This run uses the ASAP7 PDK with modified .lib files. The gates' delay, capacitance and power values were changed, so the results differ from those of the original ASAP7. The other PDK files (.lef, .gds, wire RC) are unchanged.

$ cat src/rtl/ps2_pkg.sv
// Shared PS/2 definitions: transmitter state encoding, keyboard command bytes,
// default timing and the host frame payload.
package ps2_pkg;

  typedef enum logic [2:0] {
    IDLE      = 3'd0,
    INHIBIT   = 3'd1,
    RTS       = 3'd2,
    SEND      = 3'd3,
    ACK       = 3'd4,
    WAIT_IDLE = 3'd5
  } ps2_tx_state_e;

  localparam logic [7:0] CMD_SET_LEDS = 8'hED;
  localparam logic [7:0] CMD_ECHO     = 8'hEE;
  localparam logic [7:0] CMD_RESET    = 8'hFF;
  localparam logic [7:0] RSP_ACK      = 8'hFA;
  localparam logic [7:0] BREAK        = 8'hF0;

  localparam int unsigned DEF_INHIBIT_CYCLES = 5000;
  localparam int unsigned DEF_TIMEOUT_CYCLES = 750000;
  localparam int unsigned DEF_SYNC_LEN       = 8;

  // Bits shifted out after the start bit: data LSB first, then parity.
  typedef struct packed {
    logic       parity;
    logic [7:0] data;
  } ps2_frame_t;

  function automatic logic odd_parity(input logic [7:0] d);
    return ~^d;
  endfunction

endpackage

$ cat src/rtl/ps2_host_tx_if.sv
// Byte-request and status handshake between a command source and ps2_host_tx.
interface ps2_host_tx_if;
  logic [7:0] tx_data;
  logic       tx_valid;
  logic       tx_ready;
  logic       busy;
  logic       tx_done;
  logic       tx_err;

  modport master (output tx_data, tx_valid, input tx_ready, busy, tx_done, tx_err);
  modport slave  (input tx_data, tx_valid, output tx_ready, busy, tx_done, tx_err);
endinterface

$ cat src/rtl/ps2_clk_sync.sv
// ps2clk sample history with a glitch-filtered falling-edge pulse; shared with
// the keyboard receiver.
module ps2_clk_sync
  import ps2_pkg::*;
#(
  parameter int unsigned SYNC_LEN = DEF_SYNC_LEN
) (
  input  logic clk,
  input  logic reset,
  input  logic ps2clk_in,
  output logic fall_c,
  output logic level_c
);

  localparam int unsigned HALF = SYNC_LEN / 2;

  logic [SYNC_LEN-1:0] hist_q;

  // Newest sample enters at bit 0.
  always_ff @(posedge clk or posedge reset) begin
    if (reset) hist_q <= '0;
    else       hist_q <= {hist_q[SYNC_LEN-2:0], ps2clk_in};
  end

  assign fall_c  = (&hist_q[SYNC_LEN-1:HALF]) & ~(|hist_q[HALF-1:0]);
  assign level_c = hist_q[0];

endmodule

$ cat src/rtl/ps2_host_tx.sv
// Host-to-device PS/2 transmitter: inhibit, request-to-send, frame shift, ACK check.
// Optional watchdog enabled by defining PS2_TX_TIMEOUT_EN.
module ps2_host_tx
  import ps2_pkg::*;
#(
  parameter int unsigned INHIBIT_CYCLES = DEF_INHIBIT_CYCLES,
  parameter int unsigned TIMEOUT_CYCLES = DEF_TIMEOUT_CYCLES,
  parameter int unsigned SYNC_LEN       = DEF_SYNC_LEN
) (
  input  logic          clk,
  input  logic          reset,
  input  logic          ps2clk_in,
  input  logic          ps2data_in,
  output logic          ps2clk_oe,
  output logic          ps2data_oe,
  ps2_host_tx_if.slave  bus
);

  localparam int unsigned CNT_MAX = (INHIBIT_CYCLES > SYNC_LEN) ? INHIBIT_CYCLES : SYNC_LEN;
  localparam int unsigned CNT_W   = $clog2(CNT_MAX + 1);

  if ((SYNC_LEN % 2) != 0 || SYNC_LEN < 2 || INHIBIT_CYCLES < 1 || TIMEOUT_CYCLES < 2) begin : g_bad_param
    $error("ps2_host_tx: illegal parameter combination");
  end

  ps2_tx_state_e    state_q, state_d;
  ps2_frame_t       frame_q, frame_d;
  logic [3:0]       n_q, n_d;
  logic [CNT_W-1:0] cnt_q, cnt_d;
  logic             nak_q, nak_d;
  logic             data_meta_q, data_s_q;
  logic             clk_oe_d, data_oe_d, ready_d, busy_d, done_d, err_d;
  logic             fall_c, level_c, accept_c, line_idle_c, timeout_c;
  logic [8:0]       frame_bits_c;

  ps2_clk_sync #(.SYNC_LEN(SYNC_LEN)) u_clk_sync (
    .clk       (clk),
    .reset     (reset),
    .ps2clk_in (ps2clk_in),
    .fall_c    (fall_c),
    .level_c   (level_c)
  );

  assign accept_c     = bus.tx_valid & bus.tx_ready;
  assign line_idle_c  = level_c & data_s_q;
  assign frame_bits_c = frame_q;

`ifdef PS2_TX_TIMEOUT_EN
  localparam int unsigned WD_W = $clog2(TIMEOUT_CYCLES + 1);
  logic [WD_W-1:0] wd_q;
  logic            armed_c;

  // Watchdog runs from the accept edge until the ACK bit is sampled.
  assign armed_c = (state_q == INHIBIT) || (state_q == RTS) ||
                   (state_q == SEND)    || (state_q == ACK);

  always_ff @(posedge clk or posedge reset) begin
    if (reset)         wd_q <= '0;
    else if (accept_c) wd_q <= WD_W'(1);
    else if (armed_c)  wd_q <= wd_q + WD_W'(1);
  end

  assign timeout_c = armed_c && (wd_q == WD_W'(TIMEOUT_CYCLES - 1)) &&
                     !((state_q == ACK) && fall_c);
`else
  assign timeout_c = 1'b0;
`endif

  // State, datapath and output registers.
  always_ff @(posedge clk or posedge reset) begin
    if (reset) begin
      state_q      <= IDLE;
      frame_q      <= '0;
      n_q          <= '0;
      cnt_q        <= '0;
      nak_q        <= 1'b0;
      data_meta_q  <= 1'b0;
      data_s_q     <= 1'b0;
      ps2clk_oe    <= 1'b0;
      ps2data_oe   <= 1'b0;
      bus.tx_ready <= 1'b1;
      bus.busy     <= 1'b0;
      bus.tx_done  <= 1'b0;
      bus.tx_err   <= 1'b0;
    end else begin
      state_q      <= state_d;
      frame_q      <= frame_d;
      n_q          <= n_d;
      cnt_q        <= cnt_d;
      nak_q        <= nak_d;
      data_meta_q  <= ps2data_in;
      data_s_q     <= data_meta_q;
      ps2clk_oe    <= clk_oe_d;
      ps2data_oe   <= data_oe_d;
      bus.tx_ready <= ready_d;
      bus.busy     <= busy_d;
      bus.tx_done  <= done_d;
      bus.tx_err   <= err_d;
    end
  end

  // Next-state logic.
  always_comb begin
    state_d = state_q;
    unique case (state_q)
      IDLE:      if (accept_c) state_d = INHIBIT;
      INHIBIT:   if (cnt_q == CNT_W'(INHIBIT_CYCLES - 1)) state_d = RTS;
      RTS:       state_d = SEND;
      SEND:      if (fall_c && (n_q == 4'd9)) state_d = ACK;
      ACK:       if (fall_c) state_d = WAIT_IDLE;
      WAIT_IDLE: if (line_idle_c && (cnt_q == CNT_W'(SYNC_LEN - 1))) state_d = IDLE;
      default:   state_d = IDLE;
    endcase
    if (timeout_c) state_d = IDLE;
  end

  // Datapath and next values of the registered outputs.
  always_comb begin
    frame_d   = frame_q;
    n_d       = n_q;
    cnt_d     = cnt_q;
    nak_d     = nak_q;
    clk_oe_d  = ps2clk_oe;
    data_oe_d = ps2data_oe;
    ready_d   = bus.tx_ready;
    busy_d    = bus.busy;
    done_d    = 1'b0;
    err_d     = 1'b0;
    unique case (state_q)
      IDLE: begin
        if (accept_c) begin
          frame_d.data   = bus.tx_data;
          frame_d.parity = odd_parity(bus.tx_data);
          n_d            = '0;
          cnt_d          = '0;
          clk_oe_d       = 1'b1;
          data_oe_d      = 1'b0;
          ready_d        = 1'b0;
          busy_d         = 1'b1;
        end
      end
      INHIBIT: begin
        cnt_d = cnt_q + CNT_W'(1);
        if (cnt_q == CNT_W'(INHIBIT_CYCLES - 1)) data_oe_d = 1'b1;
      end
      RTS: clk_oe_d = 1'b0;
      SEND: begin
        // Indices 0..8 drive data then parity; index 9 releases for the stop bit.
        if (fall_c) begin
          data_oe_d = (n_q < 4'd9) ? ~frame_bits_c[n_q] : 1'b0;
          n_d       = n_q + 4'd1;
        end
      end
      ACK: begin
        if (fall_c) begin
          nak_d = data_s_q;
          cnt_d = '0;
        end
      end
      WAIT_IDLE: begin
        if (!line_idle_c) begin
          cnt_d = '0;
        end else if (cnt_q == CNT_W'(SYNC_LEN - 1)) begin
          cnt_d   = '0;
          done_d  = 1'b1;
          err_d   = nak_q;
          ready_d = 1'b1;
          busy_d  = 1'b0;
        end else begin
          cnt_d = cnt_q + CNT_W'(1);
        end
      end
      default: ;
    endcase
    if (timeout_c) begin
      clk_oe_d  = 1'b0;
      data_oe_d = 1'b0;
      done_d    = 1'b1;
      err_d     = 1'b1;
      ready_d   = 1'b1;
      busy_d    = 1'b0;
    end
  end

endmodule

$ cat src/flat_wrapper.sv
// flat-port wrapper written by rule: the top's interface ports become plain ports
module ps2_host_tx_flat import ps2_pkg::*;
#(
  parameter int unsigned INHIBIT_CYCLES = DEF_INHIBIT_CYCLES,
  parameter int unsigned TIMEOUT_CYCLES = DEF_TIMEOUT_CYCLES,
  parameter int unsigned SYNC_LEN       = DEF_SYNC_LEN
)
  (clk, reset, ps2clk_in, ps2data_in, ps2clk_oe, ps2data_oe, bus_tx_data, bus_tx_valid, bus_tx_ready, bus_busy, bus_tx_done, bus_tx_err);
  ps2_host_tx_if bus_i ();
  input  logic clk;
  input  logic reset;
  input  logic ps2clk_in;
  input  logic ps2data_in;
  output logic ps2clk_oe;
  output logic ps2data_oe;
  input wire logic [$bits(bus_i.tx_data)-1:0] bus_tx_data;
  input wire logic [$bits(bus_i.tx_valid)-1:0] bus_tx_valid;
  output wire logic [$bits(bus_i.tx_ready)-1:0] bus_tx_ready;
  output wire logic [$bits(bus_i.busy)-1:0] bus_busy;
  output wire logic [$bits(bus_i.tx_done)-1:0] bus_tx_done;
  output wire logic [$bits(bus_i.tx_err)-1:0] bus_tx_err;
  assign bus_i.tx_data = bus_tx_data;
  assign bus_i.tx_valid = bus_tx_valid;
  assign bus_tx_ready = bus_i.tx_ready;
  assign bus_busy = bus_i.busy;
  assign bus_tx_done = bus_i.tx_done;
  assign bus_tx_err = bus_i.tx_err;
  ps2_host_tx #(.INHIBIT_CYCLES(INHIBIT_CYCLES), .TIMEOUT_CYCLES(TIMEOUT_CYCLES), .SYNC_LEN(SYNC_LEN)) u_core (.clk(clk), .reset(reset), .ps2clk_in(ps2clk_in), .ps2data_in(ps2data_in), .ps2clk_oe(ps2clk_oe), .ps2data_oe(ps2data_oe), .bus(bus_i));
endmodule
$ cat config.mk
export PLATFORM = asap7
export DESIGN_NAME = ps2_host_tx_flat
export DESIGN_NICKNAME = d
export VERILOG_FILES = /design/src/rtl/ps2_pkg.sv /design/src/rtl/ps2_host_tx_if.sv /design/src/rtl/ps2_clk_sync.sv /design/src/rtl/ps2_host_tx.sv /design/src/flat_wrapper.sv
export SDC_FILE = /design/constraint.sdc
export NUM_CORES = 1
export LEC_CHECK = 0
export ABC_AREA = 1
export ABC_CLOCK_PERIOD_IN_PS = 200
export BC_NLDM_LIB_FILES = /design/modified/asap7sc7p5t_AO_RVT_FF_nldm_211120.lib /design/modified/asap7sc7p5t_INVBUF_RVT_FF_nldm_220122.lib /design/modified/asap7sc7p5t_OA_RVT_FF_nldm_211120.lib /design/modified/asap7sc7p5t_SIMPLE_RVT_FF_nldm_211120.lib /design/modified/asap7sc7p5t_SEQ_RVT_FF_nldm_220123.lib
export BUFFER_PORTS_ARGS = -buffer_cell BUFx2_ASAP7_75t_R
export CORE_MARGIN = 1.2
export CORE_UTILIZATION = 56
export CORNER = BC
export CTS_BUF_LIST = BUFx4_ASAP7_75t_R BUFx8_ASAP7_75t_R
export CTS_CLUSTER_SIZE = 12
export DETAILED_ROUTE_END_ITERATION = 10
export GPL_TIMING_DRIVEN = 0
export PLACE_DENSITY_LB_ADDON = 0.05
export SYNTH_ARGS = -nofsm -noshare
export SYNTH_HDL_FRONTEND = slang
export SYNTH_SLANG_ARGS = --single-unit
$ cat constraint.sdc
# times in ps, capacitances in fF
create_clock -name clk -period 200 [get_ports clk]
set_input_delay 20 -clock clk [delete_from_list [all_inputs] [get_ports clk]]
set_output_delay 20 -clock clk [all_outputs]
set_load 3 [all_outputs]
$ cat asap7_excerpts/config.mk
# Some lines of asap7/config.mk
# A value set with ?= is a default, which the design's own settings replace.
export DONT_USE_CELLS          = *x1p*_ASAP7* *xp*_ASAP7*
export DONT_USE_CELLS          += SDF* ICG*
export MIN_ROUTING_LAYER       ?= M2
export MIN_CLK_ROUTING_LAYER   ?= M4
export MAX_ROUTING_LAYER       ?= M7
$ cat asap7_excerpts/tech.lef
# Some lines of asap7/lef/asap7_tech_1x_201209.lef
LAYER M2
  TYPE ROUTING ;
  DIRECTION HORIZONTAL ;
  WIDTH 0.018 ;
  PITCH 0.045 0.036 ;
END M2
LAYER M3
  TYPE ROUTING ;
  DIRECTION VERTICAL ;
  PITCH 0.036 ;
  WIDTH 0.018 ;
END M3
LAYER M4
  TYPE ROUTING ;
  DIRECTION HORIZONTAL ;
  PITCH 0.048 ;
  WIDTH 0.024 ;
END M4
LAYER M5
  TYPE ROUTING ;
  DIRECTION VERTICAL ;
  PITCH 0.048 ;
  WIDTH 0.024 ;
END M5
LAYER M6
  TYPE ROUTING ;
  DIRECTION HORIZONTAL ;
  PITCH 0.064 ;
  WIDTH 0.032 ;
END M6
LAYER M7
  TYPE ROUTING ;
  DIRECTION VERTICAL ;
  PITCH 0.064 ;
  WIDTH 0.032 ;
  TYPE ROUTING ;
  DIRECTION VERTICAL ;
END M7
# Some lines of asap7/lef/asap7sc7p5t_28_R_1x_220121a.lef
SITE asap7sc7p5t
  CLASS CORE ;
  SIZE 0.054 BY 0.270 ;
END asap7sc7p5t
$ cat asap7_excerpts/setRC.tcl
# Some lines of asap7/setRC.tcl
# kohm/um and fF/um, for estimates until the routed wires are extracted.
set_layer_rc -layer M2 -resistance 4.62311E-02 -capacitance 1.84542E-01
set_layer_rc -layer M3 -resistance 3.63251E-02 -capacitance 1.53955E-01
set_layer_rc -layer M4 -resistance 2.03083E-02 -capacitance 1.89434E-01
set_layer_rc -layer M5 -resistance 1.93005E-02 -capacitance 1.71593E-01
set_layer_rc -layer M6 -resistance 1.18619E-02 -capacitance 1.76146E-01
set_layer_rc -layer M7 -resistance 1.25311E-02 -capacitance 1.47030E-01
set_wire_rc -signal -resistance 3.23151E-02 -capacitance 1.73323E-01
set_wire_rc -clock -resistance 5.13971E-02 -capacitance 1.44549E-01
$ cat asap7_excerpts/modified/cells.lib
/* Modified .lib (not the original ASAP7 values) */
/* An excerpt, not the whole library; the values are the modified ones that the flow read. It holds,
   for a selection of cell families, the type with the most total area after synthesis (run 1). Some
   cells of the worst setup path after layout (run 1) are included. Delay tables are given for some
   arcs of that path, cut to the rows and columns near its slews and loads. Of an arc's conditions,
   only those that set its delay on the path are kept. The other tables are samples, cut to their
   first index points. Units and nominal conditions, the same in each file, are given once.
   Everything else is left out. */
/* /design/modified/asap7sc7p5t_AO_RVT_FF_nldm_211120.lib (modified) */
library (asap7sc7p5t_AO_RVT_FF_nldm_211120) {
  delay_model : table_lookup;
  capacitive_load_unit (1,ff);
  leakage_power_unit : "1pW";
  time_unit : "1ps";
  voltage_unit : "1V";
  nom_voltage : 0.77;
  lu_table_template (delay_template_7x7_x1) {
    variable_1 : input_net_transition;
    variable_2 : total_output_net_capacitance;
  }
  power_lut_template (power_template_7x7_x1) {
    variable_1 : input_transition_time;
    variable_2 : total_output_net_capacitance;
  }
  cell (AO21x1_ASAP7_75t_R) {
    area : 0.08748;
    leakage_power () {
      value : 63.1516;
    }
    pin (Y) {
      direction : output;
      function : "(A1 * A2) + (B)";
      internal_power () {
        related_pin : "B";
        when : "(!A1 * !A2)";
        rise_power (power_template_7x7_x1) {
          index_1 ("5, 10");
          index_2 ("0.72, 1.44");
          values ( \
            "0.170651, 0.17868", \
            "0.162457, 0.169063" \
          );
        }
      }
    }
    pin (A1) {
      direction : input;
      capacitance : 0.657208;
    }
    pin (A2) {
      direction : input;
      capacitance : 0.672223;
    }
    pin (B) {
      direction : input;
      capacitance : 0.672531;
    }
  }
  cell (AO21x2_ASAP7_75t_R) {
    area : 0.10206;
    pin (Y) {
      direction : output;
      function : "(A1 * A2) + (B)";
      timing () {
        related_pin : "B";
        timing_sense : positive_unate;
        timing_type : combinational;
        when : "(!A1 * A2)";
        cell_fall (delay_template_7x7_x1) {
          index_1 ("5, 10");
          index_2 ("5.76, 11.52");
          values ( \
            "16.1143, 20.8159", \
            "16.8502, 21.5591" \
          );
        }
      }
    }
    pin (A1) {
      direction : input;
      capacitance : 0.656813;
    }
    pin (A2) {
      direction : input;
      capacitance : 0.673691;
    }
    pin (B) {
      direction : input;
      capacitance : 0.67396;
    }
  }
}
/* /design/modified/asap7sc7p5t_INVBUF_RVT_FF_nldm_220122.lib (modified) */
library (asap7sc7p5t_INVBUF_RVT_FF_nldm_211120) {
  lu_table_template (delay_template_7x7_x1) {
    variable_1 : input_net_transition;
    variable_2 : total_output_net_capacitance;
  }
  cell (BUFx12f_ASAP7_75t_R) {
    area : 0.26244;
    pin (Y) {
      direction : output;
      function : "A";
      timing () {
        related_pin : "A";
        timing_sense : positive_unate;
        timing_type : combinational;
        cell_fall (delay_template_7x7_x1) {
          index_1 ("5, 10, 20");
          index_2 ("11.52, 23.04, 46.08");
          values ( \
            "13.4389, 16.237, 21.2427", \
            "14.9789, 17.7981, 22.7711", \
            "17.8813, 20.7173, 25.7038" \
          );
        }
      }
    }
    pin (A) {
      direction : input;
      capacitance : 3.69448;
    }
  }
  cell (BUFx6f_ASAP7_75t_R) {
    area : 0.1458;
    leakage_power () {
      value : 185.26;
    }
    pin (Y) {
      direction : output;
      function : "A";
    }
    pin (A) {
      direction : input;
      capacitance : 1.89309;
    }
  }
  cell (INVx1_ASAP7_75t_R) {
    area : 0.04374;
    leakage_power () {
      value : 26.4191;
    }
    pin (Y) {
      direction : output;
      function : "!A";
    }
    pin (A) {
      direction : input;
      capacitance : 0.923017;
    }
  }
  cell (INVx4_ASAP7_75t_R) {
    area : 0.08748;
    pin (Y) {
      direction : output;
      function : "!A";
      timing () {
        related_pin : "A";
        timing_sense : negative_unate;
        timing_type : combinational;
        cell_fall (delay_template_7x7_x1) {
          index_1 ("40, 80");
          index_2 ("2.88, 5.76");
          values ( \
            "10.2597, 14.6318", \
            "12.6934, 18.4631" \
          );
        }
      }
    }
    pin (A) {
      direction : input;
      capacitance : 3.50096;
    }
  }
}
/* /design/modified/asap7sc7p5t_OA_RVT_FF_nldm_211120.lib (modified) */
library (asap7sc7p5t_OA_RVT_FF_nldm_211120) {
  lu_table_template (delay_template_7x7_x1) {
    variable_1 : input_net_transition;
    variable_2 : total_output_net_capacitance;
  }
  cell (OAI21x1_ASAP7_75t_R) {
    area : 0.11664;
    pin (Y) {
      direction : output;
      function : "(!A1 * !A2) + (!B)";
      timing () {
        related_pin : "A2";
        timing_sense : negative_unate;
        timing_type : combinational;
        cell_rise (delay_template_7x7_x1) {
          index_1 ("10, 20, 40");
          index_2 ("0.72, 1.44");
          values ( \
            "6.42177, 7.81209", \
            "7.75428, 9.34239", \
            "9.68681, 11.6261" \
          );
        }
      }
    }
    pin (A1) {
      direction : input;
      capacitance : 1.66054;
    }
    pin (A2) {
      direction : input;
      capacitance : 1.44575;
    }
    pin (B) {
      direction : input;
      capacitance : 1.84771;
    }
  }
  cell (OAI22x1_ASAP7_75t_R) {
    area : 0.1458;
    leakage_power () {
      value : 121.279;
    }
    pin (Y) {
      direction : output;
      function : "(!A1 * !A2) + (!B1 * !B2)";
    }
    pin (A1) {
      direction : input;
      capacitance : 1.60484;
    }
    pin (A2) {
      direction : input;
      capacitance : 1.78915;
    }
    pin (B1) {
      direction : input;
      capacitance : 1.47988;
    }
    pin (B2) {
      direction : input;
      capacitance : 1.67401;
    }
  }
}
/* /design/modified/asap7sc7p5t_SIMPLE_RVT_FF_nldm_211120.lib (modified) */
library (asap7sc7p5t_SIMPLE_RVT_FF_nldm_250407) {
  lu_table_template (delay_template_7x7) {
    variable_1 : input_net_transition;
    variable_2 : total_output_net_capacitance;
  }
  power_lut_template (power_template_7x7) {
    variable_1 : input_transition_time;
    variable_2 : total_output_net_capacitance;
  }
  cell (AND2x2_ASAP7_75t_R) {
    area : 0.08748;
    cell_leakage_power : 116.979;
    leakage_power () {
      value : 116.979;
    }
    pin (Y) {
      direction : output;
      function : "(A * B)";
      timing () {
        related_pin : "B";
        timing_sense : positive_unate;
        timing_type : combinational;
        cell_fall (delay_template_7x7) {
          index_1 ("20, 40");
          index_2 ("1.44, 2.88");
          values ( \
            "12.3879, 13.8585", \
            "15.5625, 17.1261" \
          );
        }
      }
    }
    pin (A) {
      direction : input;
      capacitance : 0.616424;
    }
    pin (B) {
      direction : input;
      capacitance : 0.628942;
    }
  }
  cell (NAND2x1_ASAP7_75t_R) {
    area : 0.08748;
    cell_leakage_power : 66.4507;
    leakage_power () {
      value : 66.4507;
    }
    pin (Y) {
      direction : output;
      function : "(!A) + (!B)";
      timing () {
        related_pin : "B";
        timing_sense : negative_unate;
        timing_type : combinational;
        cell_fall (delay_template_7x7) {
          index_1 ("10, 20");
          index_2 ("1.44, 2.88, 5.76, 11.52");
          values ( \
            "6.75935, 9.29578, 14.2085, 23.9774", \
            "8.36528, 11.612, 16.7793, 26.5525" \
          );
        }
      }
    }
    pin (A) {
      direction : input;
      capacitance : 1.44583;
    }
    pin (B) {
      direction : input;
      capacitance : 1.44794;
    }
  }
  cell (NOR2x1_ASAP7_75t_R) {
    area : 0.08748;
    cell_leakage_power : 44.038;
    leakage_power () {
      value : 44.038;
    }
    pin (Y) {
      direction : output;
      function : "(!A * !B)";
      timing () {
        related_pin : "B";
        timing_sense : negative_unate;
        timing_type : combinational;
        cell_rise (delay_template_7x7) {
          index_1 ("20, 40, 80");
          index_2 ("1.44, 2.88");
          values ( \
            "8.45078, 11.6216", \
            "10.7251, 14.8653", \
            "13.7238, 19.1895" \
          );
        }
      }
    }
    pin (A) {
      direction : input;
      capacitance : 1.24196;
    }
    pin (B) {
      direction : input;
      capacitance : 1.25878;
    }
  }
  cell (OR4x1_ASAP7_75t_R) {
    area : 0.10206;
    cell_leakage_power : 75.1191;
    leakage_power () {
      value : 75.1191;
    }
    pin (Y) {
      direction : output;
      function : "(A) + (B) + (C) + (D)";
      timing () {
        related_pin : "A";
        timing_sense : positive_unate;
        timing_type : combinational;
        cell_rise (delay_template_7x7) {
          index_1 ("5, 10");
          index_2 ("0.72, 1.44, 2.88");
          values ( \
            "6.24284, 7.53182, 9.9492", \
            "7.13484, 8.42537, 10.8498" \
          );
        }
      }
    }
    pin (A) {
      direction : input;
      capacitance : 0.781747;
    }
    pin (B) {
      direction : input;
      capacitance : 0.730238;
    }
    pin (C) {
      direction : input;
      capacitance : 0.728677;
    }
    pin (D) {
      direction : input;
      capacitance : 0.750227;
    }
  }
  cell (TIEHIx1_ASAP7_75t_R) {
    area : 0.04374;
    cell_leakage_power : 0.726471;
    leakage_power () {
      value : 0.726471;
    }
    pin (H) {
      direction : output;
      function : "1";
    }
  }
  cell (XOR2x2_ASAP7_75t_R) {
    area : 0.16038;
    cell_leakage_power : 119.867;
    leakage_power () {
      value : 119.867;
    }
    pin (Y) {
      direction : output;
      function : "(A * !B) + (!A * B)";
      timing () {
        related_pin : "A";
        timing_sense : non_unate;
        timing_type : combinational;
        cell_rise (delay_template_7x7) {
          index_1 ("5, 10, 20");
          index_2 ("1.44, 2.88");
          values ( \
            "17.1338, 19.0513", \
            "18.2221, 20.1427", \
            "20.1149, 22.0372" \
          );
        }
      }
      internal_power () {
        related_pin : "B";
        rise_power (power_template_7x7) {
          index_1 ("5, 10");
          index_2 ("1.44, 2.88");
          values ( \
            "2.41537, 2.44059", \
            "2.3925, 2.42282" \
          );
        }
      }
    }
    pin (A) {
      direction : input;
      capacitance : 1.11533;
    }
    pin (B) {
      direction : input;
      capacitance : 1.21155;
    }
  }
}
/* /design/modified/asap7sc7p5t_SEQ_RVT_FF_nldm_220123.lib (modified) */
library (asap7sc7p5t_SEQ_RVT_FF_nldm_220123) {
  lu_table_template (delay_template_7x7) {
    variable_1 : input_net_transition;
    variable_2 : total_output_net_capacitance;
  }
  power_lut_template (passive_power_template_7x1) {
    variable_1 : input_transition_time;
  }
  cell (DFFASRHQNx1_ASAP7_75t_R) {
    area : 0.37908;
    leakage_power () {
      value : 221.178;
    }
    pin (QN) {
      direction : output;
      function : "IQN";
      timing () {
        related_pin : "CLK";
        timing_sense : non_unate;
        timing_type : rising_edge;
        cell_rise (delay_template_7x7) {
          index_1 ("10, 20, 40");
          index_2 ("5.76, 11.52, 23.04");
          values ( \
            "55.209, 71.049, 100.538", \
            "57.8113, 73.6453, 103.135", \
            "61.5818, 77.4094, 106.917" \
          );
        }
      }
    }
    pin (CLK) {
      direction : input;
      capacitance : 0.734602;
      internal_power () {
        when : "(!D * !RESETN * !SETN * !QN)";
        rise_power (passive_power_template_7x1) {
          index_1 ("5, 10");
          values ( \
            "0.49506, 0.487897" \
          );
        }
      }
    }
    pin (D) {
      direction : input;
      capacitance : 0.910206;
    }
    pin (RESETN) {
      direction : input;
      capacitance : 1.17225;
    }
    pin (SETN) {
      direction : input;
      capacitance : 1.70011;
    }
    ff (IQN,IQNN) {
      clear : "!SETN";
      clocked_on : "CLK";
      next_state : "!D";
      preset : "!RESETN";
    }
  }
}
Results with the modified .lib:
* After elaboration in Yosys (flattened, before gate mapping) *
Index checks and enable logic that the tools add are counted.

storage, ports and cells
  logic and storage cells = 94
  register bits after elaboration = 46
  output and inout port bits = 6
  input bits = 13

operators by class
  reduce and logical (&&, ||, !) cells = 19
  bitwise logic cells = 5
  add/subtract/negate cells = 2
  equal/unequal tests = 16
  magnitude comparators = 2
  multiplexer cells = 35

operator list
  kind                   count
  $mux 13                4
  $pmux 13 s4            1
  $pmux 3 s6             1
  $mux 1                 16
  $ne 2x1->1 const B     8
  $mux 3                 5
  $add 13x1->13 const B  1
  $eq 13x13->1 const B   1
  $eq 13x3->1 const B    1
  $reduce_and 4->1       3
  $mux 4                 2
  $pmux 4 s2             1
  $reduce_xnor 8->1      1
  $eq 3x2->1 const B     2
  $eq 3x3->1 const B     2
  $pmux 1 s2             3
  $reduce_and 2->1       3
  $reduce_and 3->1       2
  $reduce_bool 2->1      3
  $lt 4x5->1 const B     1
  $reduce_and 5->1       1
  $add 4x1->4 const B    1
  $bmux 1 s4             1
  $eq 4x4->1 const B     1
  10 further kinds       14

* Longest topological paths before layout *
Gate-level depths: netlist (run 1).

  depth in word-level cells = 6
  depth in mapped cells = 8
  depth with buffers taken out = 7

* Modules after synthesis *
From an unflattened synthesis (run 1), not the netlist that was laid out.

unflattened totals
  cell total of the unflattened synthesis = 276
  area, all modules = 39.220 µm²

modules (own cells, without submodules)
  module        area each (µm²)  instances  cells each  seq. area each (µm²)
  ps2_host_tx   34.890           1          252         14.405
  ps2_clk_sync  4.330            1          24          3.033

* Least setup slack after synthesis (run 1) *
OpenSTA, ideal clock, no wires.

  kind = reg2reg
  from = register u_core.state_q[2]
  to = register u_core.cnt_q[9]
  library setup time = 14.7 ps
  required time = 185.3 ps
  period minus slack after synthesis = 160.0 ps
  buffers on the path = 1
  stages on the path, launching flop included = 8
  data arrival time = 145.3 ps
  setup slack = 40.0 ps
  cells stage by stage = DFFASRHQNx1 INVx4 AND3x2 NAND2x1 AND2x2 AO21x2 BUFx12f OAI22x1

on the way
  longest elaborated chain between the ends = 3
  elaborated cells between the ends (all ways) = 9
  those cells by class = eq/ne (5); mux (1); reduce/logical (3)

ends and longest elaborated chain
  item                                                                     RTL line            text
  start, declared                                                          ps2_host_tx.sv:26   ps2_tx_state_e state_q, state_d;
  start signal, assigned                                                   ps2_host_tx.sv:86   state_q <= state_d;
  $eq 3x3->1 (tied with other cells)                                       ps2_host_tx.sv:129  unique case (state_q)
  $ne 2x1->1 (no source line) / $reduce_bool 4->1 (equally long branches)  -
  $reduce_and 3->1 (no source line)                                        -
  end signal, assigned                                                     ps2_host_tx.sv:89   cnt_q <= cnt_d;
  end, declared                                                            ps2_host_tx.sv:29   logic [CNT_W-1:0] cnt_q, cnt_d;

Several ways; a longest one is shown, not always the timed one.
A chain may end at the register's enable or synchronous reset.

* Worst setup path in the final report (run 1) *
  from = register u_core.state_q[2]
  to = register u_core.cnt_q[0]

Same word-level chain as after synthesis.

* Cells and area after synthesis (run 1), for the excerpt's cell types *
cells by type
  cell                           count  area of all instances (µm²)
  DFFASRHQNx1                    46     17.438
  AO21x1                         30     2.624
  XOR2x2                         14     2.245
  NOR2x1                         24     2.100
  INVx1                          37     1.618
  AND2x2                         18     1.575
  OAI22x1                        10     1.458
  NAND2x1                        8      0.700
  BUFx6f                         2      0.292
  BUFx12f                        1      0.262
  OAI21x1                        1      0.117
  AO21x2                         1      0.102
  OR4x1                          1      0.102
  INVx4                          1      0.087
  TIEHIx1                        1      0.044
  types not in the excerpt (19)  57     6.546
  total                          252    37.310

* Cell delays on the worst setup path of the routed design (run 1) *
With extracted wires. A load is pins plus wire; the timer also models wire resistance, so a delay can differ from the table's value at that load.

launch
  kind = reg2reg
  clock arrival at the launching flip-flop = 46.0 ps

arcs
  cell         pins     edge in and out  wire delay to the input (ps)  input slew (ps)  output load (fF)  arc delay (ps)
  DFFASRHQNx1  CLK->QN  rise->rise       0.0                           24.4             7.26              62.1
  INVx4        A->Y     rise->fall       1.4                           52.4             5.76              15.5
  NOR2x1       B->Y     fall->rise       0.6                           21.0             2.57              11.0
  NAND2x1      B->Y     rise->fall       0.2                           18.1             5.15              15.0
  AND2x2       B->Y     fall->fall       0.5                           23.6             1.56              13.1
  AO21x2       B->Y     fall->fall       0.1                           5.2              7.26              16.7
  BUFx12f      A->Y     fall->fall       1.2                           16.0             18.39             16.1
  OAI21x1      A2->Y    fall->rise       5.5                           21.9             0.97              8.5

at the end point
  data arrival time = 213.5 ps
  required time = 231.9 ps
  setup slack = 18.3 ps

Results with the modified .lib:
==> results of run 1 <==
final cells by class:
| type | count | area share, % |
|---|---|---|
| repair buffers | 40 | 6.52 |
| well taps | 58 | 3.78 |
| clock buffers | 6 | 1.53 |
| tie cells | 46 | 4.50 |
| inverters | 42 | 4.37 |
| multi-input cells | 158 | 38.4 |
| plain buffers | 5 | 1.60 |
| clock inverters | 2 | 0.326 |
| flip-flops and latches | 46 | 39.0 |
metal layers:
layer	part of all wire (%)	wire (µm)	track usage (%)
M2	40	239	16.0
M3	48	288	13.6
M4	8.4	50	2.25
M5	3.0	18	2.07
M6	0	0	0
M7	0	0	0
worst register-to-register path, stage delays in order, from the launching register on:
cell         delay (ps)
DFFASRHQNx1          62
INVx4                17
NOR2x1               12
NAND2x1              15
AND2x2               14
AO21x2               17
BUFx12f              17
OAI21x1              14
path summary, 6_finish.rpt:
kind	slack, ps	end	from	depth (start not counted)
worst max register to register	18	u_core.cnt_q[0]	u_core.state_q[2]	7
worst max-delay path	18	u_core.cnt_q[0]	u_core.state_q[2]	7
min in group asynchronous	28	u_core.cnt_q[3]	reset	2
max in group asynchronous	88	u_core.bus.tx_ready	reset	2
worst min register to register	33	u_core.u_clk_sync.hist_q[2]	u_core.u_clk_sync.hist_q[1]	1
worst min-delay path	2	u_core.n_q[2]	bus_tx_valid	4
through the flow:
| stage | util, % | worst slack [ps] | total power [µW] | hold slack (ps) | instance area, µm² |
|---|---|---|---|---|---|
| 6_report | 70.5 | 18.3 | 746 | 1.81 | 44.7 |
| 5_1_grt | 70.5 | 17.2 | 760 | 1.28 | 44.7 |
| 4_1_cts | 70.5 | 24.4 | 748 | 1.20 | 44.7 |
| 3_5_place_dp | 66.7 | 27.8 | 452 | 21.5 | 42.3 |
| 3_3_place_gp | 66.7 | 28.4 | 451 | 21.4 | 42.3 |
| 2_1_floorplan | - | 40.0 | 439 | 10.4 | 39.3 |
layout by cell type, fill, tap and decap left out, types with 5 or more instances in the layout:
master / instances
NAND2x1: 8
AO21x1: 30
AND3x1: 18
XOR2x2: 14
OAI22x1: 10
DFFASRHQNx1: 46
TIEHIx1: 46
BUFx4: 5
INVx2: 6
NOR2x1: 24
AOI21x1: 11
BUFx2: 41
INVx1: 36
AND2x2: 18
cells by family after synthesis:
family                 count (synthesis)
AO/OA/AOI/OAI                         60
other                                  1
flip-flops                            46
XOR/XNOR                              17
AND/OR/NAND/NOR                       81
buffers and inverters                 47
report_power, final:
| group | internal, µW | leakage [µW] | total, µW | switching, µW |
|---|---|---|---|---|
| Combinational | 43.5 | 0.0176 | 78.9 | 35.4 |
| Clock | 138 | 0.000458 | 292 | 154 |
| Sequential | 372 | 0.00618 | 375 | 3.07 |
state kept, by name, summed over array words and instances, names as in the netlist, 3 cells and up:
name / cells
u_core.cnt_q: 13
u_core.frame_bits_c: 9
u_core.u_clk_sync.hist_q: 8
u_core.n_q: 4
u_core.state_q: 3
==> flow_summary.yaml, run 1 <==
outcome:
  status: "finished, final reports clean"
die:
  core_um2: 63.4
  dieArea_um2: 112
  start_util_pct: 58.8
  fp-row-count: 29
  die_y_um: 10.6
  die_x_um: 10.6
  io_pins: 19
clocking:
  postCtsHoldBufs: 22
  h-tree-depth: 2
  clock_latency_ps: 47
  cts-resized-gates: 0
  cts_tree: "built"
  root_buffer: "BUFx4"
  numClockSinks: 46
  numCtsBuffers: 5
  clk_pin_slew_ps: 24
  cts_buffer_depth: 2
  postCtsSetupBuffers: 0
synth:
  synth.top_cells.by_area: "DFFASRHQNx1 (47%), AO21x1 (7.0%), XOR2x2 (6.0%)"
  yosys_warnings: 1
  synth-xor-area-share_pct: 7.31
  ys_types: 34
  ys_seq_area_share_pct: 46.7
  synth.most_common_cell: "DFFASRHQNx1"
  synth_ff_type: "DFFASRHQNx1"
  synth_compound_area_share_pct: 17.7
  synth_comb_area_leader: "simple AND/OR/NAND/NOR gates"
  syn_area_um2: 37.3
  netlist_top_cells_count: "DFFASRHQNx1 (46), INVx1 (37), AO21x1 (30)"
  post-synth-top-area-cell: "DFFASRHQNx1"
  syn_area_per_cell_um2: 0.148
  synth_seq_cells: 46
  syn_inst: 252
  async_flop_share_pct: 100
  yosys.area.top_type_share_pct: 46.7
  yosys.area_share.simple_pct: 21.1
  synthAdderAreaFrac_pct: 0
sta:
  finalCritPeriodShare_pct: 90.8
  rsz0062_at_grt: "no"
  fmax_mhz: 5500
  fin_crit_ps: 182
  finalMaxSlewViolations: 0
  setup_viol: 0
  worst_pin_slew_ps: 236
  finalHoldViolCount: 0
  slew_headroom_pct: 26.2
  skew_ps: 5.50
  tns_ps: 0
setup_path:
  critPathLaunchType: "flop"
  cp.arrival_ps: 214
  path_delay_family: "flip-flops"
  crit_slowest_cell: "DFFASRHQNx1"
  path_cells: "INVx4 > NOR2x1 > NAND2x1 > AND2x2 > AO21x2 > BUFx12f > OAI21x1"
  required_ps: 232
  worstSetupEndpointType: "flop"
  cp_slowest_stage_delay_ps: 62
  worstSetupPathType: "reg2reg"
  crit_buf_inv: 2
  path_max_fanout: 10
detailed_routing:
  via_per_inst: 5.94
  wl_um: 596
  drt_first_iter_violations: 42
  drc: 0
  first_pass_iters: 4
  wl_per_cell_um: 1.48
  drtAntennaViolNets: 0
  vias: 2395
placed_design:
  dpl.hpwl_um: 440
  place_inst: 373
  portBuffers: 18
  gp_congestion: 0.585
power:
  p_leak_uw: 0.0243
  power_density_mw_per_mm2: 16700
  ir_worst_vdd_mv: 6.36
final_layout:
  multi_input_area_um2: 17.2
  fin_cells: 403
  nets: 357
  fillers: 337
  seq_area_um2: 17.4
  drive_above_1_share_pct: 31.3
  insertedDiodeCount: 0
  synthToLayoutAreaGrowth_pct: 19.9
worst_hold_path:
  hold_path.class: "in2reg"
global_routing:
  grt_max_degree: 47
  grt.total_usage_pct: 6.93
  grt_overflow: 0
  grt_pass1_wl_um: 986
  grt_pass1_vias: 2247
job:
  maxCapViolCount: 0
Note: power is estimated with default switching activity, not from simulation.
==> run 2, diff against run 1 <==
--- a/config.mk
+++ b/config.mk
@@ -10,9 +10,8 @@
 export BC_NLDM_LIB_FILES = /design/modified/asap7sc7p5t_AO_RVT_FF_nldm_211120.lib /design/modified/asap7sc7p5t_INVBUF_RVT_FF_nldm_220122.lib /design/modified/asap7sc7p5t_OA_RVT_FF_nldm_211120.lib /design/modified/asap7sc7p5t_SIMPLE_RVT_FF_nldm_211120.lib /design/modified/asap7sc7p5t_SEQ_RVT_FF_nldm_220123.lib
 export BUFFER_PORTS_ARGS = -buffer_cell BUFx2_ASAP7_75t_R
 export CORE_MARGIN = 1.2
-export CORE_UTILIZATION = 56
+export CORE_UTILIZATION = 54
 export CORNER = BC
-export CTS_BUF_LIST = BUFx4_ASAP7_75t_R BUFx8_ASAP7_75t_R
 export CTS_CLUSTER_SIZE = 12
 export DETAILED_ROUTE_END_ITERATION = 10
 export GPL_TIMING_DRIVEN = 0
Results with the modified .lib:
==> flow_summary.yaml, run 2 (same netlist as run 1, synthesis figures left out) <==
placed_design:
  gp_congestion: 0.577
  portBuffers: 18
  dpl.hpwl_um: 426
  placed_area_um2: 42.4
  pre_cts_ws_ps: 28.0
setup_path:
  path_max_fanout: 10
  cp.arrival_ps: 221
  cp_slowest_stage_delay_ps: 65
  crit_buf_inv: 2
  crit_slowest_cell: "DFFASRHQNx1"
  critPathLaunchType: "flop"
  path_delay_family: "flip-flops"
  worstSetupPathType: "reg2reg"
  required_ps: 234
  path_cells: "INVx4 > NOR2x1 > NAND2x1 > AND2x2 > AO21x2 > BUFx12f > OAI22x1"
  worstSetupEndpointType: "flop"
clocking:
  postCtsSetupBuffers: 0
  numClockSinks: 46
  root_buffer: "BUFx2"
  cts-resized-gates: 0
  numCtsBuffers: 5
  h-tree-depth: 2
  clk_pin_slew_ps: 46
  cts_tree: "built"
  postCtsHoldBufs: 23
  cts_buffer_depth: 2
  clock_latency_ps: 49
global_routing:
  grt_pass1_vias: 2278
  grt_max_degree: 47
  grt_pass1_wl_um: 991
  grt_overflow: 0
  grt.total_usage_pct: 6.79
final_layout:
  final_common_cell: "BUFx2"
  largest_reg_flops: 13
  final_cell_area_um2: 45.3
  regMostFlops: "u_core.cnt_q"
  drive_above_1_share_pct: 31.9
  fillers: 364
  synthToLayoutAreaGrowth_pct: 21.4
  nets: 360
  final_util_pct: 67.7
  insertedDiodeCount: 0
  layout_common_cells: "BUFx2 (49), DFFASRHQNx1 (46), TIEHIx1 (46), INVx1 (36), AO21x1 (30)"
detailed_routing:
  drtAntennaViolNets: 0
  first_pass_iters: 4
  wl_per_cell_um: 1.43
  via_per_inst: 5.90
  wl_m3_um: 283
  wl_m4_um: 42
  wl_m2_um: 242
  vias: 2408
  drc: 0
  drt_first_iter_violations: 73
  wl_um: 584
power:
  p_leak_uw: 0.0244
  swShare_pct: 27.3
  sequentialPowerShare_pct: 48.7
  power_switching_uw: 211
  power_density_mw_per_mm2: 17000
  p_int_uw: 561
  ir_worst_vdd_mv: 5.46
  p_comb_share_pct: 10.5
  p_clk_share_pct: 40.8
sta:
  fmax_mhz: 5350
  worst_pin_slew_ps: 230
  rsz0062_at_grt: "no"
  skew_ps: 7.27
  setup_viol: 0
  fin_ws_ps: 13.0
  finalHoldViolCount: 0
  fin_crit_ps: 187
  tns_ps: 0
  slew_headroom_pct: 28.0
  finalMaxSlewViolations: 0
  finalCritPeriodShare_pct: 93.5
die:
  fp-row-count: 30
  io_pins: 19
  die_y_um: 10.7
  dieArea_um2: 115
  die_x_um: 10.7
  core_um2: 66.9
  start_util_pct: 55.8
job:
  maxCapViolCount: 0
outcome:
  status: "finished, final reports clean"
worst_hold_path:
  hold_path.class: "in2reg"
==> run 2: through the flow <==
step,hold slack (ps),power (µW),std cells
6_report,1.86,772,408
5_1_grt,0.486,786,408
4_1_cts,0.963,771,406
3_5_place_dp,21.5,452,375
3_3_place_gp,21.5,451,375
2_1_floorplan,10.4,439,297
==> run 2: worst register-to-register path, stage by stage (launching register included) <==
cell and delay (ps):
DFFASRHQNx1 65, INVx4 17, NOR2x1 12, NAND2x1 15, AND2x2 14, AO21x2 17
BUFx12f 17, OAI22x1 15
==> run 2: final timing paths <==
path,from,end,slack [ps],depth (start not counted)
worst max register to register,u_core.state_q[2],u_core.cnt_q[4],13,7
max in group asynchronous,reset,u_core.bus.tx_ready,99,2
worst min register to register,u_core.u_clk_sync.hist_q[6],u_core.u_clk_sync.hist_q[7],33,1
worst min-delay path,bus_tx_data[4],u_core.frame_bits_c[4],2,4
min in group asynchronous,reset,u_core.cnt_q[4],26,2
worst max-delay path,u_core.state_q[2],u_core.cnt_q[4],13,7
==> run 2: routing by layer <==
metal | vias up | track usage [%] | part of all wire [%]
M6 | 0 | 0 | 0
M1 | 955 | - | -
M2 | 1342 | 15.8 | 41
M3 | 94 | 13.4 | 48
M5 | 0 | 1.64 | 2.6
M7 | - | 0 | 0
M4 | 17 | 2.19 | 7.2
==> run 2: final cells by class <==
cell class | instances | area [µm²] | share of cell area, %
Sequential cell | 46 | 17.4 | 38.5
Tap cell | 60 | 1.75 | 3.86
Multi-Input combinational cell | 158 | 17.2 | 37.9
Clock inverter | 2 | 0.423 | 0.934
Tie cell | 46 | 2.01 | 4.44
Clock buffer | 6 | 0.685 | 1.51
Buffer | 5 | 0.714 | 1.58
Timing Repair Buffer | 43 | 3.13 | 6.92
Inverter | 42 | 1.95 | 4.31
==> run 2: power by group through the flow <==
stage / combinational (µW) / sequential (µW) / clock [µW]
final: 81.0 / 376 / 315
after detailed placement: 64.4 / 387 / 0
after global routing: 83.6 / 377 / 326
after floorplan: 52.7 / 387 / 0
after global placement: 64.0 / 387 / 0
after CTS: 79.1 / 376 / 316
==> run 3, diff against run 2 <==
--- a/config.mk
+++ b/config.mk
@@ -6,11 +6,11 @@
 export NUM_CORES = 1
 export LEC_CHECK = 0
 export ABC_AREA = 1
-export ABC_CLOCK_PERIOD_IN_PS = 200
+export ABC_CLOCK_PERIOD_IN_PS = 230
 export BC_NLDM_LIB_FILES = /design/modified/asap7sc7p5t_AO_RVT_FF_nldm_211120.lib /design/modified/asap7sc7p5t_INVBUF_RVT_FF_nldm_220122.lib /design/modified/asap7sc7p5t_OA_RVT_FF_nldm_211120.lib /design/modified/asap7sc7p5t_SIMPLE_RVT_FF_nldm_211120.lib /design/modified/asap7sc7p5t_SEQ_RVT_FF_nldm_220123.lib
 export BUFFER_PORTS_ARGS = -buffer_cell BUFx2_ASAP7_75t_R
 export CORE_MARGIN = 1.2
-export CORE_UTILIZATION = 54
+export CORE_UTILIZATION = 65
 export CORNER = BC
 export CTS_CLUSTER_SIZE = 12
 export DETAILED_ROUTE_END_ITERATION = 10
==> constraint.sdc (replaced) <==
# times in ps, capacitances in fF
create_clock -name clk -period 230 [get_ports clk]
set_input_delay 23 -clock clk [delete_from_list [all_inputs] [get_ports clk]]
set_output_delay 23 -clock clk [all_outputs]
set_load 3 [all_outputs]
Results with the modified .lib:
==> flow_summary.yaml, run 3 (same netlist as run 1, synthesis figures left out) <==
outcome:
  status: "finished, final reports clean"
sta:
  rsz0062_at_grt: "no"
  slew_headroom_pct: 76.5
  finalMaxSlewViolations: 0
  worst_pin_slew_ps: 75.3
  finalHoldViolCount: 0
  finalCritPeriodShare_pct: 79.2
  fin_crit_ps: 182
  setup_viol: 0
  skew_ps: 7.18
  fmax_mhz: 5490
detailed_routing:
  wl_um: 656
  wl_per_cell_um: 1.62
  drtAntennaViolNets: 0
  first_pass_iters: 3
  drt_first_iter_violations: 37
  vias: 2510
  drc: 0
  via_per_inst: 6.21
setup_path:
  path_max_fanout: 10
  cp_slowest_stage_delay_ps: 69
  worstSetupEndpointType: "flop"
  required_ps: 264
  worstSetupPathType: "reg2reg"
  crit_buf_inv: 2
  path_cells: "INVx2 > AND3x2 > NAND2x1 > AND2x2 > AO21x2 > BUFx12f > OAI22x1"
  crit_slowest_cell: "DFFASRHQNx1"
  path_delay_family: "flip-flops"
  cp.arrival_ps: 216
  critPathLaunchType: "flop"
global_routing:
  grt_max_degree: 18
  grt_overflow: 0
  grt.total_usage_pct: 8.54
  grt_pass1_wl_um: 1090
  grt_pass1_vias: 2347
final_layout:
  final_common_cell: "BUFx2"
  regMostFlops: "u_core.cnt_q"
  insertedDiodeCount: 0
  fillers: 236
  synthToLayoutAreaGrowth_pct: 22.0
  nets: 362
  fin_cells: 404
  layout_common_cells: "BUFx2 (49), DFFASRHQNx1 (46), TIEHIx1 (46), INVx1 (36), AO21x1 (30)"
  drive_above_1_share_pct: 32.3
  largest_reg_flops: 13
clocking:
  clock_latency_ps: 50
  cts_tree: "built"
  h-tree-depth: 2
  cts_buffer_depth: 2
  clk_pin_slew_ps: 45
  numCtsBuffers: 5
  root_buffer: "BUFx2"
  numClockSinks: 46
power:
  p_leak_uw: 0.0247
  power_density_mw_per_mm2: 14900
  power.total_uw: 676
  ir_worst_vdd_mv: 3.87
die:
  core_um2: 54.7
  start_util_pct: 68.2
  dieArea_um2: 99.5
  die_y_um: 9.98
  die_x_um: 9.98
  fp-row-count: 27
  io_pins: 19
placed_design:
  portBuffers: 18
  place_inst: 371
  gp_congestion: 0.566
  dpl.hpwl_um: 474
job:
  maxCapViolCount: 0
worst_hold_path:
  hold_path.class: "in2reg"
-- run 3: cell types whose count changed in the layout (fill, tap and decap cells not counted), sizes merged --
cell  previous run  this run
BUF             54        56
-- run 3: repair_timing --
item                      4_1_cts  5_1_grt
hold endpoints to repair       24        1
hold buffers                   24        1
gates resized for setup         0        0
setup buffers                   0        0
-- run 3: area by class of cell --
| class | count | area, µm² | area share [%] |
|---|---|---|---|
| tap | 54 | 1.57 | 3.46 |
| sequential | 46 | 17.4 | 38.3 |
| multi-input combinational | 158 | 17.2 | 37.7 |
| timing repair buffer | 45 | 3.54 | 7.78 |
| clock buffer | 6 | 0.685 | 1.51 |
| clock inverter | 2 | 0.423 | 0.929 |
| inverter | 42 | 1.95 | 4.29 |
| tie | 46 | 2.01 | 4.42 |
| buffer | 5 | 0.714 | 1.57 |
-- run 3: worst paths after layout --
kind	slack [ps]	endpoint	cells past startpoint	start
setup / recovery	48	u_core.cnt_q[1]	7	u_core.state_q[0]
hold / removal	4	u_core.frame_bits_c[4]	4	bus_tx_data[4]
setup reg to reg	48	u_core.cnt_q[1]	7	u_core.state_q[0]
hold reg to reg	33	u_core.data_s_q	1	u_core.data_meta_q
max in group asynchronous	134	u_core.n_q[1]	6	reset
min in group asynchronous	9	u_core.u_clk_sync.hist_q[5]	4	reset
-- run 3: stage by stage --
stage,hold WS (ps),utilization (%),worst slack [ps],area (µm²),TNS [ps]
floorplan,13.4,-,4.38,39.3,0
global placement,24.4,77.1,-36.1,42.2,-36.1
detailed placement,24.5,77.8,60.2,42.6,0
CTS,0.425,83.1,52.1,45.4,0
global route,2.34,83.2,43.7,45.5,0
finish,3.51,83.2,47.7,45.5,0
-- run 3: layer usage --
metal	GRT usage [%]	routed length [µm]	vias up	share of wire, %
M1	-	-	959	-
M2	18.9	241	1408	37
M3	17.9	347	127	53
M4	2.25	50	16	7.6
M5	2.38	15	0	2.3
M6	0	0	0	0
M7	0	0	-	0
-- run 3: tightest hold or removal path, stage by stage --
cell    delay (ps)
BUFx2           10
BUFx2           13
BUFx2           13
AO21x1          10
-- run 3: power by group --
part / total [µW] / switching (µW) / leakage (µW) / internal (µW)
logic: 75.8 / 32.6 / 0.0180 / 43.1
registers: 326 / 3.01 / 0.00618 / 323
clock network: 274 / 150 / 0.000519 / 124
total: 676 / 186 / 0.0247 / 491
